<file path="src/rtl/pixel_scanout.sv">
// Raster timing generator plus small pixel FIFO that scans a 32-bit RGBA stream out as 8-bit RGB,
// with underflow/misalignment detection and re-sync on the next start-of-frame word.
module pixel_scanout #(
  parameter int H_ACTIVE        = 640,
  parameter int H_FP            = 16,
  parameter int H_SYNC          = 96,
  parameter int H_BP            = 48,
  parameter int V_ACTIVE        = 480,
  parameter int V_FP            = 10,
  parameter int V_SYNC          = 2,
  parameter int V_BP            = 33,
  parameter int FIFO_DEPTH      = 4,
  parameter int SYNC_ACTIVE_LOW = 1
) (
  input  logic        pixel_clk,
  input  logic        rst,
  input  logic        in_valid,
  output logic        in_ready,
  input  logic [31:0] in_data,
  input  logic        in_sof,
  output logic        hsync,
  output logic        vsync,
  output logic        de,
  output logic [7:0]  red,
  output logic [7:0]  green,
  output logic [7:0]  blue,
  output logic        frame_start,
  output logic        underflow
);

  localparam int H_TOTAL = H_ACTIVE + H_FP + H_SYNC + H_BP;
  localparam int V_TOTAL = V_ACTIVE + V_FP + V_SYNC + V_BP;
  localparam int HW      = $clog2(H_TOTAL);
  localparam int VW      = $clog2(V_TOTAL);
  localparam int AW      = $clog2(FIFO_DEPTH);
  localparam logic SYNC_IDLE = (SYNC_ACTIVE_LOW != 0);

  typedef enum logic [1:0] {S_RESYNC, S_WAIT, S_RUN} state_t;

  state_t          r_state, w_state_nxt;
  logic [HW-1:0]   r_h;
  logic [VW-1:0]   r_v;
  logic [24:0]     r_mem [FIFO_DEPTH];
  logic [AW-1:0]   r_wptr, r_rptr;
  logic [AW:0]     r_count;

  logic            r_hsync, r_vsync, r_de, r_fs, r_uf;
  logic [23:0]     r_rgb;

  logic [HW:0]     w_hx;
  logic [VW:0]     w_vx;
  logic            w_active, w_origin, w_hs_raw, w_vs_raw;
  logic            w_full, w_empty, w_push_ok;
  logic            w_run, w_err, w_pop, w_push, w_flush;
  logic [24:0]     w_head;
  logic            w_unused_alpha;

  // Alpha is never displayed, so it is not stored.
  assign w_unused_alpha = ^in_data[7:0];

  assign w_hx     = {1'b0, r_h};
  assign w_vx     = {1'b0, r_v};
  assign w_active = (w_hx < (HW+1)'(H_ACTIVE)) && (w_vx < (VW+1)'(V_ACTIVE));
  assign w_origin = (r_h == '0) && (r_v == '0);
  assign w_hs_raw = (w_hx >= (HW+1)'(H_ACTIVE + H_FP)) &&
                    (w_hx <  (HW+1)'(H_ACTIVE + H_FP + H_SYNC));
  assign w_vs_raw = (w_vx >= (VW+1)'(V_ACTIVE + V_FP)) &&
                    (w_vx <  (VW+1)'(V_ACTIVE + V_FP + V_SYNC));

  assign w_full    = (r_count == (AW+1)'(FIFO_DEPTH));
  assign w_empty   = (r_count == '0);
  assign in_ready  = !w_full;
  assign w_push_ok = in_valid && in_ready;
  assign w_head    = r_mem[r_rptr];

  // WAIT_FRAME already behaves as RUN on the origin cycle so pixel (0,0) is popped there.
  always_comb begin
    w_state_nxt = r_state;
    w_run       = 1'b0;
    w_err       = 1'b0;
    w_pop       = 1'b0;
    w_push      = 1'b0;
    w_flush     = 1'b0;
    case (r_state)
      S_RESYNC: if (w_push_ok && in_sof) begin
        w_push      = 1'b1;
        w_state_nxt = S_WAIT;
      end
      S_WAIT: begin
        w_push = w_push_ok;
        if (w_origin) begin
          w_run       = 1'b1;
          w_state_nxt = S_RUN;
        end
      end
      S_RUN: begin
        w_push = w_push_ok;
        w_run  = 1'b1;
      end
      default: w_state_nxt = S_RESYNC;
    endcase
    if (w_run && w_active) begin
      if (w_empty || (w_head[24] != w_origin)) begin
        w_err       = 1'b1;
        w_push      = 1'b0;
        w_flush     = 1'b1;
        w_state_nxt = S_RESYNC;
      end else begin
        w_pop = 1'b1;
      end
    end
  end

  always_ff @(posedge pixel_clk or posedge rst) begin
    if (rst) begin
      r_state <= S_RESYNC;
      r_h     <= '0;
      r_v     <= '0;
    end else begin
      r_state <= w_state_nxt;
      if (r_h == HW'(H_TOTAL - 1)) begin
        r_h <= '0;
        r_v <= (r_v == VW'(V_TOTAL - 1)) ? '0 : r_v + 1'b1;
      end else begin
        r_h <= r_h + 1'b1;
      end
    end
  end

  always_ff @(posedge pixel_clk) begin
    if (w_push) r_mem[r_wptr] <= {in_sof, in_data[31:8]};
  end

  always_ff @(posedge pixel_clk or posedge rst) begin
    if (rst) begin
      r_wptr  <= '0;
      r_rptr  <= '0;
      r_count <= '0;
    end else if (w_flush) begin
      r_wptr  <= '0;
      r_rptr  <= '0;
      r_count <= '0;
    end else begin
      if (w_push) r_wptr <= r_wptr + 1'b1;
      if (w_pop)  r_rptr <= r_rptr + 1'b1;
      r_count <= r_count + (AW+1)'(w_push) - (AW+1)'(w_pop);
    end
  end

  always_ff @(posedge pixel_clk or posedge rst) begin
    if (rst) begin
      r_hsync <= SYNC_IDLE;
      r_vsync <= SYNC_IDLE;
      r_de    <= 1'b0;
      r_rgb   <= '0;
      r_fs    <= 1'b0;
      r_uf    <= 1'b0;
    end else begin
      r_hsync <= w_hs_raw ^ SYNC_IDLE;
      r_vsync <= w_vs_raw ^ SYNC_IDLE;
      r_de    <= w_active;
      r_rgb   <= w_pop ? w_head[23:0] : 24'h0;
      r_fs    <= w_pop && w_origin;
      r_uf    <= r_uf | w_err;
    end
  end

  assign hsync       = r_hsync;
  assign vsync       = r_vsync;
  assign de          = r_de;
  assign red         = r_rgb[23:16];
  assign green       = r_rgb[15:8];
  assign blue        = r_rgb[7:0];
  assign frame_start = r_fs;
  assign underflow   = r_uf;

endmodule

</file>
<file path="config.mk">
export PLATFORM = ihp-sg13g2
export DESIGN_NAME = pixel_scanout
export DESIGN_NICKNAME = d
export VERILOG_FILES = /design/src/rtl/pixel_scanout.sv
export SDC_FILE = /design/constraint.sdc
export NUM_CORES = 1
export LEC_CHECK = 0
export ABC_AREA = 1
export BUFFER_PORTS_ARGS = -buffer_cell sg13g2_buf_2
export CAP_MARGIN = 20
export CORE_MARGIN = 25
export CORE_UTILIZATION = 35
export CTS_CLUSTER_DIAMETER = 100
export DETAILED_ROUTE_END_ITERATION = 8
export SYNTH_ARGS = -nofsm -noshare
export SYNTH_HDL_FRONTEND = slang
export SYNTH_SLANG_ARGS = --single-unit
</file>
<file path="constraint.sdc">
create_clock -name pixel_clk -period 1.8 [get_ports pixel_clk]
set_input_delay 0.27 -clock pixel_clk [delete_from_list [all_inputs] [get_ports pixel_clk]]
set_output_delay 0.27 -clock pixel_clk [all_outputs]
set_load 0.01 [all_outputs]
</file>
==> summary.md, run 1 <==
| Metric | Value |
|---|---|
| Status | finished, violations left |
| Failing checks | fanout limit |
| Largest cells by area after synthesis | dfrbpq_1, o21ai_1, nand2_2 |
| Setup WS post-layout | 0.154 ns |
| Worst hold path type | in2reg |
| Hold Path Stages | 3 |
| Synth Flop Type | dfrbpq_1 |
| Post-Synthesis Cell Area | 13,800 um^2 |
| WP data arrival | 1.88 ns |
| Total grt overflow | 0 |
| Initial antenna violation count | 0 |
| Avg Synthesized Cell Area | 18.5 um^2 |
| Final ANT Viol Nets | 0 |
| Final hold violation count | 0 |
| I/O pins | 66 |
| Yosys warnings | 1 |
| Max-fanout violation count | 1 |
| Skew final | 0.00854 ns |
| Simple logic cell fraction of the synthesized area | 16.5% |
| Die H | 249 um |
| Register area share after synthesis | 56.1% |
| Synth Register Bits | 158 |
| Maximum clock path buffer count | 3 |
| DR WL Metal3 | 9810 um |
| Crit. Startpoint | r_v[7] |
| CTS Hold Bufs | 0 |
| Initial Util | 35.5% |
| Final number of setup-violating endpoints | 0 |
| Share of layout cells above drive strength 1 | 25.1% |
| Die W | 249 um |
| Area growth syn-to-layout | 17.9% |
| CP Launch Type | flip-flop |
| Vias in the first global route | 5,496 |
| DR DRC count | 0 |
| Critical Path End Type | flip-flop |
| Post-synth top cells | dfrbpq_1, o21ai_1, nand2_2 |
| Slew @ Worst Pin | 0.292 ns |
| Xor-xnor portion of the synthesized cell area | 1.16% |
| Initial DRT Pass Iterations | 4 |
| Post-DR wirelength/cell | 22.2 um |
| Share of the synthesized area in the top cell type | 56.1% |
| Worst Hold Launch | in_data[14] |
| Largest family of logic cells by synthesized area | simple AND/OR/NAND/NOR gates |
| Tap cells | 0 |
| Mux cell area share after synthesis | 3.16% |
| Total chip power | 12.1 mW |
| Num CTS Buffers | 49 |
| Max-cap violations | 0 |
| Clk Latency, worst-skew pair | 0.37 ns |
| Area leader, netlist | dfrbpq_1 |
| Wire length on Metal2 | 12,000 um |
| Max Slew Vio Count | 0 |
| Rows | 52 |
| Dpl hpwl | 16,400 um |
| Post-place setup slack | 0.117 ns |
| Post-synthesis compound-gate area fraction | 12.5% |
| Min Clock Period, post-route | 1.65 ns |
| Drt total wl | 22,000 um |
| Setup CP Type | reg2reg |
| Syn Inst Count | 745 |
| RePlAce Congestion | 0.485 |
| Layout Utilization | 41.9% |
| Top-count cell post-synth | dfrbpq_1 |
| Ant. Diodes | 0 |
| Power Density | 745 nW/um^2 |
| Worst-path fanout max | 7 |
| First DRT Iteration DRCs | 208 |
| R2R Path Start | r_v[7] |
| Final instance area | 16,300 um^2 |
| DR top layer | Metal4 |
| Nets | 1,027 |
| Die area | 61,800 um^2 |
| Max Clk Rate | 0.608 GHz |
| IO Port Bufs | 57 |
| Overall Global Routing Usage | 4.88% |
| CTS tree | built |
| Clock transition at path regs | 0.03 ns |
| Largest net degree at the start of global routing | 17 |
| Area after DPL | 14,700 um^2 |
| Hold Path Sink | r_mem[3][6] |
| Final Cycle Share | 91.4% |
| Routed via count | 5,220 |
| Vias/cell | 5.27 |
| Clk sinks | 158 |
| Leakage | 1500 nW |
| Routed wl Metal4 | 192 um |
| Reg-to-Reg End | r_mem[1][7] |
| Peak VDD IR | 13,800 uV |
| Core Box Area | 38,900 um^2 |
| FF-to-FF path depth | 16 |
| Yosys cell types | 31 |
| H-tree levels | 5 |
| CP required | 2.04 ns |
| Root buffer cell | buf_8 |
| First-pass GRT wire length | 35,400 um |
| Flop2flop setup slack | 0.15 ns |
| Max-slew headroom | 88.4% |
## critical path: stages, from the launching register on
cell and delay, ns:
dfrbpq_1 0.21, nor2_2 0.06, nand2_2 0.07, nor3_2 0.15
nand3_1 0.13, a21oi_2 0.12, inv_2 0.07, nor2_2 0.07
nor2_2 0.04, inv_2 0.04, nor2b_2 0.04, nand2_2 0.04
buf_4 0.09, buf_4 0.11, buf_1 0.14, nand2_1 0.07
o21ai_1 0.05
## state kept, by name, summed over array words and instances, names as in the netlist
name / flops
r_rgb: 24
underflow: 1
r_wptr: 2
r_rptr: 2
r_state: 2
r_count: 3
r_v: 10
hsync: 1
vsync: 1
de: 1
frame_start: 1
r_h: 10
r_mem: 100
## final cells by class
| cell class | count | area (um^2) |
|---|---|---|
| fillers | 2400 | 22600 |
| clock inverters | 2 | 10.9 |
| flip-flops and latches | 158 | 7740 |
| inverters | 81 | 455 |
| repair buffers | 137 | 1230 |
| multi-input cells | 464 | 4600 |
| clock buffers | 49 | 1500 |
| tie cells | 100 | 726 |
## metrics by stage
stage	std cells	setup TNS, ns	hold slack, ns
floorplan	844	0	0.259
global placement	932	0	0.270
detailed placement	932	0	0.273
CTS	983	0	0.109
global route	991	-0.0193	0.120
finish	991	0	0.141
## cells by family (layout without fill, tap and decap cells)
kind of cell,count (synthesis),in the layout
DFF,158,158
muxes,24,24
AOI/OAI and AO/OA,187,187
xor gates and xnor gates,11,11
other,1,100
buffers and inverters,122,269
and+or+nand+nor,242,242
## cell usage in the layout (no fill, tap or decap), drive strengths merged, types with 3 or more instances in the layout
master    n
nor3     16
a21oi    57
inv      83
a21o      4
buf     186
nand4     3
mux2     24
nand2b    5
nand2   137
xnor2    10
o21ai   126
nor2     59
tiehi   100
nor2b     7
dfrbpq  158
nand3    12
## what timing repair did
action                                  4_1_cts  5_1_grt
setup buffers                                 0        8
resized for setup                             0        4
endpoints found under the setup margin        0       40
## where the power goes
group,internal (mW),switching (mW)
Clock,2.64,1.17
Combinational,0.832,0.859
Sequential,6.21,0.421
## layer usage
layer	global-route usage (%)	vias up
Metal2	11.9	2229
Metal3	8.04	45
Metal5	0	-
Metal4	0	0
Metal1	-	2946
## worst max path at each step
stage	cells past startpoint	end	slack [ns]
after floorplan	1	de	0.31
after global placement	15	r_mem[1][17]	0.14
after detailed placement	14	r_mem[1][17]	0.12
after CTS	14	r_mem[1][17]	0.08
after global routing	15	r_mem[3][7]	-0.01
final	16	r_mem[1][7]	0.15
(Power assumes the default switching activity.)
==> run 2, diff against run 1 <==
--- a/config.mk
+++ b/config.mk
@@ -12,6 +12,7 @@
 export CORE_UTILIZATION = 35
 export CTS_CLUSTER_DIAMETER = 100
 export DETAILED_ROUTE_END_ITERATION = 8
+export MAX_ROUTING_LAYER = Metal4
 export SYNTH_ARGS = -nofsm -noshare
 export SYNTH_HDL_FRONTEND = slang
 export SYNTH_SLANG_ARGS = --single-unit
==> run 2 against run 1 <==
Net effect:
- the run still ends with fanout limit unresolved
- critical path depth unchanged
- count of clock-buffer cells in the layout unchanged
- register-to-register slack about the same
- die area unchanged
- via count down 0.34%
- maximum frequency down 0.13%
- sequential cell count unchanged
- clock power about the same
- first-iteration DRC count down 10%
- combinational power about the same
- wire length up 0.23%
- sequential share of layout area about the same
- largest cell class unchanged
==> summary.md, run 2 (synthesis results as in run 1) <==
| Metric | Value |
|---|---|
| Setup CP Type | reg2reg |
| H-tree levels | 5 |
| Worst-path fanout max | 7 |
| Area growth syn-to-layout | 17.8% |
| Vias/cell | 5.25 |
| Flop2flop setup slack | 0.15 ns |
| Initial Util | 35.5% |
| Critical Path End Type | flip-flop |
| Most frequent cells in the layout | dfrbpq_1, o21ai_1, tiehi |
| Die W | 249 um |
| Peak VDD IR | 13,700 uV |
| Clock share of power | 31.4% |
| Final Cycle Share | 91.6% |
| First DRT Iteration DRCs | 187 |
| Largest net degree at the start of global routing | 17 |
| CTS tree | built |
| Fillers | 2,401 |
| Routed via count | 5,202 |
| Leakage | 1500 nW |
| Internal power | 9.67 mW |
| CP Depth | 16 |
| Max-cap violations | 0 |
| Status | finished, violations left |
| Num CTS Buffers | 49 |
| First-pass GRT wire length | 35,500 um |
| Worst Setup EP | r_mem[1][7] |
| Most common cell after layout, fill and taps aside | dfrbpq_1 |
| Initial DRT Pass Iterations | 4 |
| Clock transition at path regs | 0.02 ns |
| Skew final | 0.00834 ns |
| CP Launch Type | flip-flop |
| RePlAce Congestion | 0.597 |
| Biggest register | r_mem |
| Clk Latency, worst-skew pair | 0.37 ns |
| Final hold violation count | 0 |
| Multi-input gate area | 4600 um^2 |
| Flip-flop and latch area | 7740 um^2 |
| R2R Path Start | r_v[7] |
| Failing checks | fanout limit |
| Share of layout cells above drive strength 1 | 25.1% |
| Core Box Area | 38,900 um^2 |
| Max-slew headroom | 88.5% |
| Die area | 61,800 um^2 |
| Gate power share | 13.9% |
| Psw | 2.44 mW |
| DR DRC count | 0 |
| FF-to-FF path depth | 16 |
| Sequential Power Share | 54.7% |
| Worst Hold Launch | in_data[16] |
| Worst hold path type | in2reg |
| Clk sinks | 158 |
| IO Port Bufs | 57 |
| Overall Global Routing Usage | 6.75% |
| Total grt overflow | 0 |
| Reg-to-Reg End | r_mem[1][7] |
| Largest registers | r_mem (100), r_rgb (24) |
| Die H | 249 um |
| Final ANT Viol Nets | 0 |
| Vias in the first global route | 5,540 |
| WP data arrival | 1.88 ns |
| Slowest-stage cell, CP | dfrbpq_1 |
| Buffers & Inverters on Critical Path | 5 |
| CP required | 2.04 ns |
| Max FFs per register | 100 |
| Maximum clock path buffer count | 3 |
| Ant. Diodes | 0 |
| Setup TNS | 0 ns |
| CP most frequent cell | nor2_2 |
| Total chip power | 12.1 mW |
| Slew @ Worst Pin | 0.289 ns |
| Max Slew Vio Count | 0 |
| Rows | 52 |
| Max Clk Rate | 0.607 GHz |
| Dpl hpwl | 16,400 um |
| Critical Path, Cell by Cell | nor2_2 -> nand2_2 -> nor3_2 -> nand3_1 -> a21oi_2 -> inv_2 -> nor2_2 -> nor2_2 -> inv_2 -> nor2b_2 -> nand2_2 -> buf_4 -> buf_4 -> buf_1 -> nand2_1 -> o21ai_1 |
| Crit. Startpoint | r_v[7] |
| Root buffer cell | buf_8 |
| Final number of setup-violating endpoints | 0 |
| Final instance area | 16,300 um^2 |
| I/O pins | 66 |
| CP max stage delay | 0.21 ns |
| Power Density | 745 nW/um^2 |
| Initial antenna violation count | 0 |
| Delay-heaviest family, CP | simple AND/OR/NAND/NOR gates |
| Drt total wl | 22,100 um |
| Max-fanout violation count | 1 |
| Area after DPL | 14,700 um^2 |
| Nets | 1,027 |
| Switching Share | 20.2% |
| Post-DR wirelength/cell | 22.3 um |
| Tap cells | 0 |
| Min Clock Period, post-route | 1.65 ns |
-- run 2: cell count changes in the layout (fill, tap and decap cells not counted) --
| cell | before | now |
|---|---|---|
| buf_4 | 10 | 11 |
| buf_8 | 36 | 35 |
-- run 2: tightest hold or removal path: stages --
cell and delay, ns:
buf_2 0.06, inv_1 0.07, o21ai_1 0.07
-- run 2: worst min path at each step --
stage                     slack [ns]     endpoint  depth (start not counted)
final                           0.14  r_mem[3][8]                          3
after global routing            0.12  r_mem[3][8]                          3
after CTS                       0.11  r_mem[3][8]                          3
after detailed placement        0.27       r_h[0]                          1
after global placement          0.27       r_h[0]                          1
after floorplan                 0.26       r_h[0]                          1
-- run 2: routing by layer --
metal	GRT usage [%]	up-vias	wire [um]
Metal4	0	0	152
Metal5	-	-	0
Metal3	8.02	35	9790
Metal1	-	2942	-
Metal2	11.9	2225	12100
-- run 2: cell type report --
cell class / count / area share [%]
Inverter: 81 / 2.80
Multi-Input combinational cell: 464 / 28.3
Sequential cell: 158 / 47.6
Clock buffer: 49 / 9.25
Clock inverter: 2 / 0.0670
Timing Repair Buffer: 137 / 7.52
Tie cell: 100 / 4.46
-- run 2: power groups by stage --
| stage | sequential, mW | clock, mW | combinational [mW] |
|---|---|---|---|
| after CTS | 6.64 | 3.86 | 1.66 |
| final | 6.63 | 3.80 | 1.69 |
| after global routing | 6.72 | 4.02 | 1.91 |
| after global placement | 6.65 | 0 | 1.59 |
| after detailed placement | 6.67 | 0 | 1.64 |
| after floorplan | 6.57 | 0 | 1.68 |
-- run 2: through the flow --
step                utilization (%)  instances  hold slack (ns)  worst slack (ns)
global placement               37.7        932            0.270             0.144
detailed placement             37.7        932            0.273             0.117
floorplan                         -        844            0.259             0.305
global route                   41.8        991            0.120           -0.0167
finish                         41.8        991            0.141             0.152
CTS                            41.6        983            0.109            0.0832
-- run 2: timing repair --
item,in CTS,in global routing
setup buffers,0,8
gates resized for setup,0,3
setup endpoints to repair,0,40
hold buffers,0,0
==> run 3, diff against run 2 <==
--- a/config.mk
+++ b/config.mk
@@ -5,14 +5,15 @@
 export SDC_FILE = /design/constraint.sdc
 export NUM_CORES = 1
 export LEC_CHECK = 0
-export ABC_AREA = 1
 export BUFFER_PORTS_ARGS = -buffer_cell sg13g2_buf_2
 export CAP_MARGIN = 20
 export CORE_MARGIN = 25
 export CORE_UTILIZATION = 35
 export CTS_CLUSTER_DIAMETER = 100
+export CTS_CLUSTER_SIZE = 7
 export DETAILED_ROUTE_END_ITERATION = 8
 export MAX_ROUTING_LAYER = Metal4
+export REMOVE_ABC_BUFFERS = 1
 export SYNTH_ARGS = -nofsm -noshare
 export SYNTH_HDL_FRONTEND = slang
 export SYNTH_SLANG_ARGS = --single-unit
==> run 3 against run 2 <==
Net effect:
- maximum frequency decreased by 2.9%
- setup slack got worse by 0.048 ns
- the run still ends with fanout limit unresolved
- clock skew decreased by 0.0033 ns
- final area decreased by 3.8%
- via count decreased by 17%
- non-clock buffer count decreased by 28
- sequential power increased by 5.1%
- highest routed layer unchanged
- sequential cell count unchanged
- power increased by 11%
- sequential share of layout area increased by 1.9 points
- wire length decreased by 0.98%
- critical path depth decreased by 7
==> summary.md, run 3 <==
| Metric | Value |
|---|---|
| Peak VDD IR | 9620 uV |
| Vias/cell | 5.90 |
| Hold Path Stages | 2 |
| Metal3 Resource Use GR | 8.16% |
| Status | finished, violations left |
| Routed via count | 4,293 |
| Gate power share | 20.4% |
| CTS Hold Bufs | 0 |
| Max-cap violations | 0 |
| Delay-heaviest family, CP | simple AND/OR/NAND/NOR gates |
| Die H | 242 um |
| FF-to-FF path depth | 9 |
| Power Density | 863 nW/um^2 |
| CTS tree | built |
| DR DRC count | 0 |
| Synth Register Bits | 158 |
| Root buffer cell | buf_8 |
| Drt total wl | 21,800 um |
| Clk Latency, worst-skew pair | 0.37 ns |
| Area leader, netlist | dfrbpq_1 |
| Top-count cell post-synth | dfrbpq_1 |
| CP Launch Type | flip-flop |
| Critical Path End Type | flip-flop |
| Multi-input gate area | 4580 um^2 |
| WP data arrival | 1.94 ns |
| Sequential Power Share | 51.6% |
| RSZ-0062 raised after global routing | no |
| Min Clock Period, post-route | 1.70 ns |
| Max-slew headroom | 81.8% |
| Ant. Diodes | 0 |
| Rows | 50 |
| Avg Synthesized Cell Area | 25.5 um^2 |
| Maximum clock path buffer count | 3 |
| Leakage | 1400 nW |
| Share of the synthesized area in the top cell type | 60.0% |
| Core Box Area | 36,200 um^2 |
| Biggest register | r_mem |
| Internal power | 10.9 mW |
| Vias in the first global route | 4,738 |
| IO Port Bufs | 57 |
| Tap cells | 0 |
| Die W | 242 um |
| Final number of setup-violating endpoints | 0 |
| Failing checks | fanout limit |
| Metal4 usage | 0.0446% |
| Worst-path fanout max | 8 |
| Share of layout cells above drive strength 1 | 18.4% |
| Fillers | 2,061 |
| Slew @ Worst Pin | 0.455 ns |
| Initial Util | 35.7% |
| Initial DRT Pass Iterations | 4 |
| Worst Hold Launch | in_data[16] |
| Critical Path, Cell by Cell | nor4_2 -> and4_2 -> nand3b_1 -> nand3_1 -> buf_4 -> a21o_1 -> buf_8 -> buf_2 -> mux2_1 |
| Area after DPL | 14,100 um^2 |
| Psw | 2.60 mW |
| Setup WS post-layout | 0.103 ns |
| Total grt overflow | 0 |
| Final Cycle Share | 94.3% |
| Worst hold path type | in2reg |
| Register area share after synthesis | 60.0% |
| Hold Path Sink | r_mem[2][8] |
| Flop2flop setup slack | 0.10 ns |
| Post-synth top cells | dfrbpq_1, mux2_1, and2_1 |
| Slowest-stage cell, CP | and4_2 |
| I/O pins | 66 |
| Most frequent cells in the layout | dfrbpq_1, mux2_1, tiehi |
| Area growth syn-to-layout | 21.2% |
| First DRT Iteration DRCs | 152 |
| Dpl hpwl | 16,100 um |
| H-tree levels | 5 |
| Hold slack | 0.115 ns |
| Die area | 58,600 um^2 |
| Syn Inst Count | 506 |
| RePlAce Congestion | 0.590 |
| Initial antenna violation count | 0 |
| R2R Path Start | r_v[2] |
| Gr busiest metal | Metal2 |
| Setup CP Type | reg2reg |
| Max Slew Vio Count | 0 |
| CP max stage delay | 0.25 ns |
| Post-DR wirelength/cell | 30.0 um |
| Flip-flop and latch area | 7740 um^2 |
| Final instance area | 15,600 um^2 |
| Reg-to-Reg End | r_mem[1][18] |
| Post-place setup slack | 0.0261 ns |
| Metal2 usage | 12.7% |
| Buffers & Inverters on Critical Path | 3 |
| Largest cells by area after synthesis | dfrbpq_1, mux2_1, mux4_1 |
| Max Clk Rate | 0.589 GHz |
| Skew final | 0.00507 ns |
| Clock transition at path regs | 0.03 ns |
| First-pass GRT wire length | 34,000 um |
| Yosys cell types | 33 |
| Switching Share | 19.2% |
| Largest registers | r_mem (100), r_rgb (24) |
| Yosys warnings | 1 |
| Num CTS Buffers | 49 |
| CP required | 2.05 ns |
| Largest net degree at the start of global routing | 17 |
| Most common cell after layout, fill and taps aside | dfrbpq_1 |
| Max FFs per register | 100 |
| Post-Synthesis Cell Area | 12,900 um^2 |
| Final ANT Viol Nets | 0 |
| Clock share of power | 28.0% |
| Clk sinks | 158 |
| Max-fanout violation count | 1 |
| Synth Flop Type | dfrbpq_1 |
| Overall Global Routing Usage | 7.06% |
| Nets | 764 |
| Final hold violation count | 0 |
run 3: routing by layer:
metal	share of wire, %	wire [um]
Metal2	55	12100
Metal3	44	9510
Metal4	1.2	262
Metal5	0	0
run 3: stage by stage:
stage               cells  power, mW  setup TNS [ns]  utilization [%]
detailed placement    672       9.75               0             38.9
floorplan             568       9.05          -86.40                -
global route          728       14.1               0             43.2
CTS                   723       13.6               0             43.0
global placement      672       9.62               0             38.9
finish                728       13.5               0             43.2
run 3: cell families after synthesis:
kind of cell,Yosys count,share of synthesized area [%]
xor+xnor,14,1.57
flops,158,60.0
simple gates,125,9.24
other cells,1,0.0562
buf+inv,48,4.54
mux,132,22.4
compound gates,28,2.19
run 3: worst reg2reg max path, stage delays in order (launching register included):
cell and delay [ns]:
dfrbpq_1 0.22, nor4_2 0.19, and4_2 0.25, nand3b_1 0.17, nand3_1 0.08, buf_4 0.11
a21o_1 0.15, buf_8 0.11, buf_2 0.13, mux2_1 0.18
run 3: worst max-delay path by stage:
| stage | from | depth (start not counted) | to | slack (ns) |
|---|---|---|---|---|
| after floorplan | r_rptr[0] | 5 | r_mem[2][0] | -1.17 |
| after global placement | r_h[0] | 7 | r_mem[0][1] | 0.07 |
| after detailed placement | r_h[0] | 7 | r_mem[0][13] | 0.03 |
| after CTS | r_h[0] | 7 | r_mem[0][9] | 0.005 |
| after global routing | r_v[2] | 10 | r_mem[2][12] | 0.0001 |
| final | r_v[2] | 9 | r_mem[1][18] | 0.10 |
run 3: timing repair:
action,CTS,global route
setup buffers,0,5
resized for setup,0,7
setup endpoints to repair,0,101
run 3: power by group through the flow:
stage / Sequential (mW) / Combinational, mW / Clock [mW]
final: 6.97 / 2.76 / 3.78
after global routing: 7.07 / 3.00 / 3.99
after CTS: 6.98 / 2.75 / 3.82
after detailed placement: 7.01 / 2.73 / 0
after global placement: 6.94 / 2.68 / 0
after floorplan: 6.97 / 2.08 / 0
run 3: cell type report:
| type | instances | share of cell area, % |
|---|---|---|
| clock buffer | 49 | 9.61 |
| sequential | 158 | 49.5 |
| inverter | 11 | 0.383 |
| clock inverter | 2 | 0.0696 |
| tie | 100 | 4.64 |
| timing repair buffer | 109 | 6.55 |
| multi-input combinational | 299 | 29.3 |
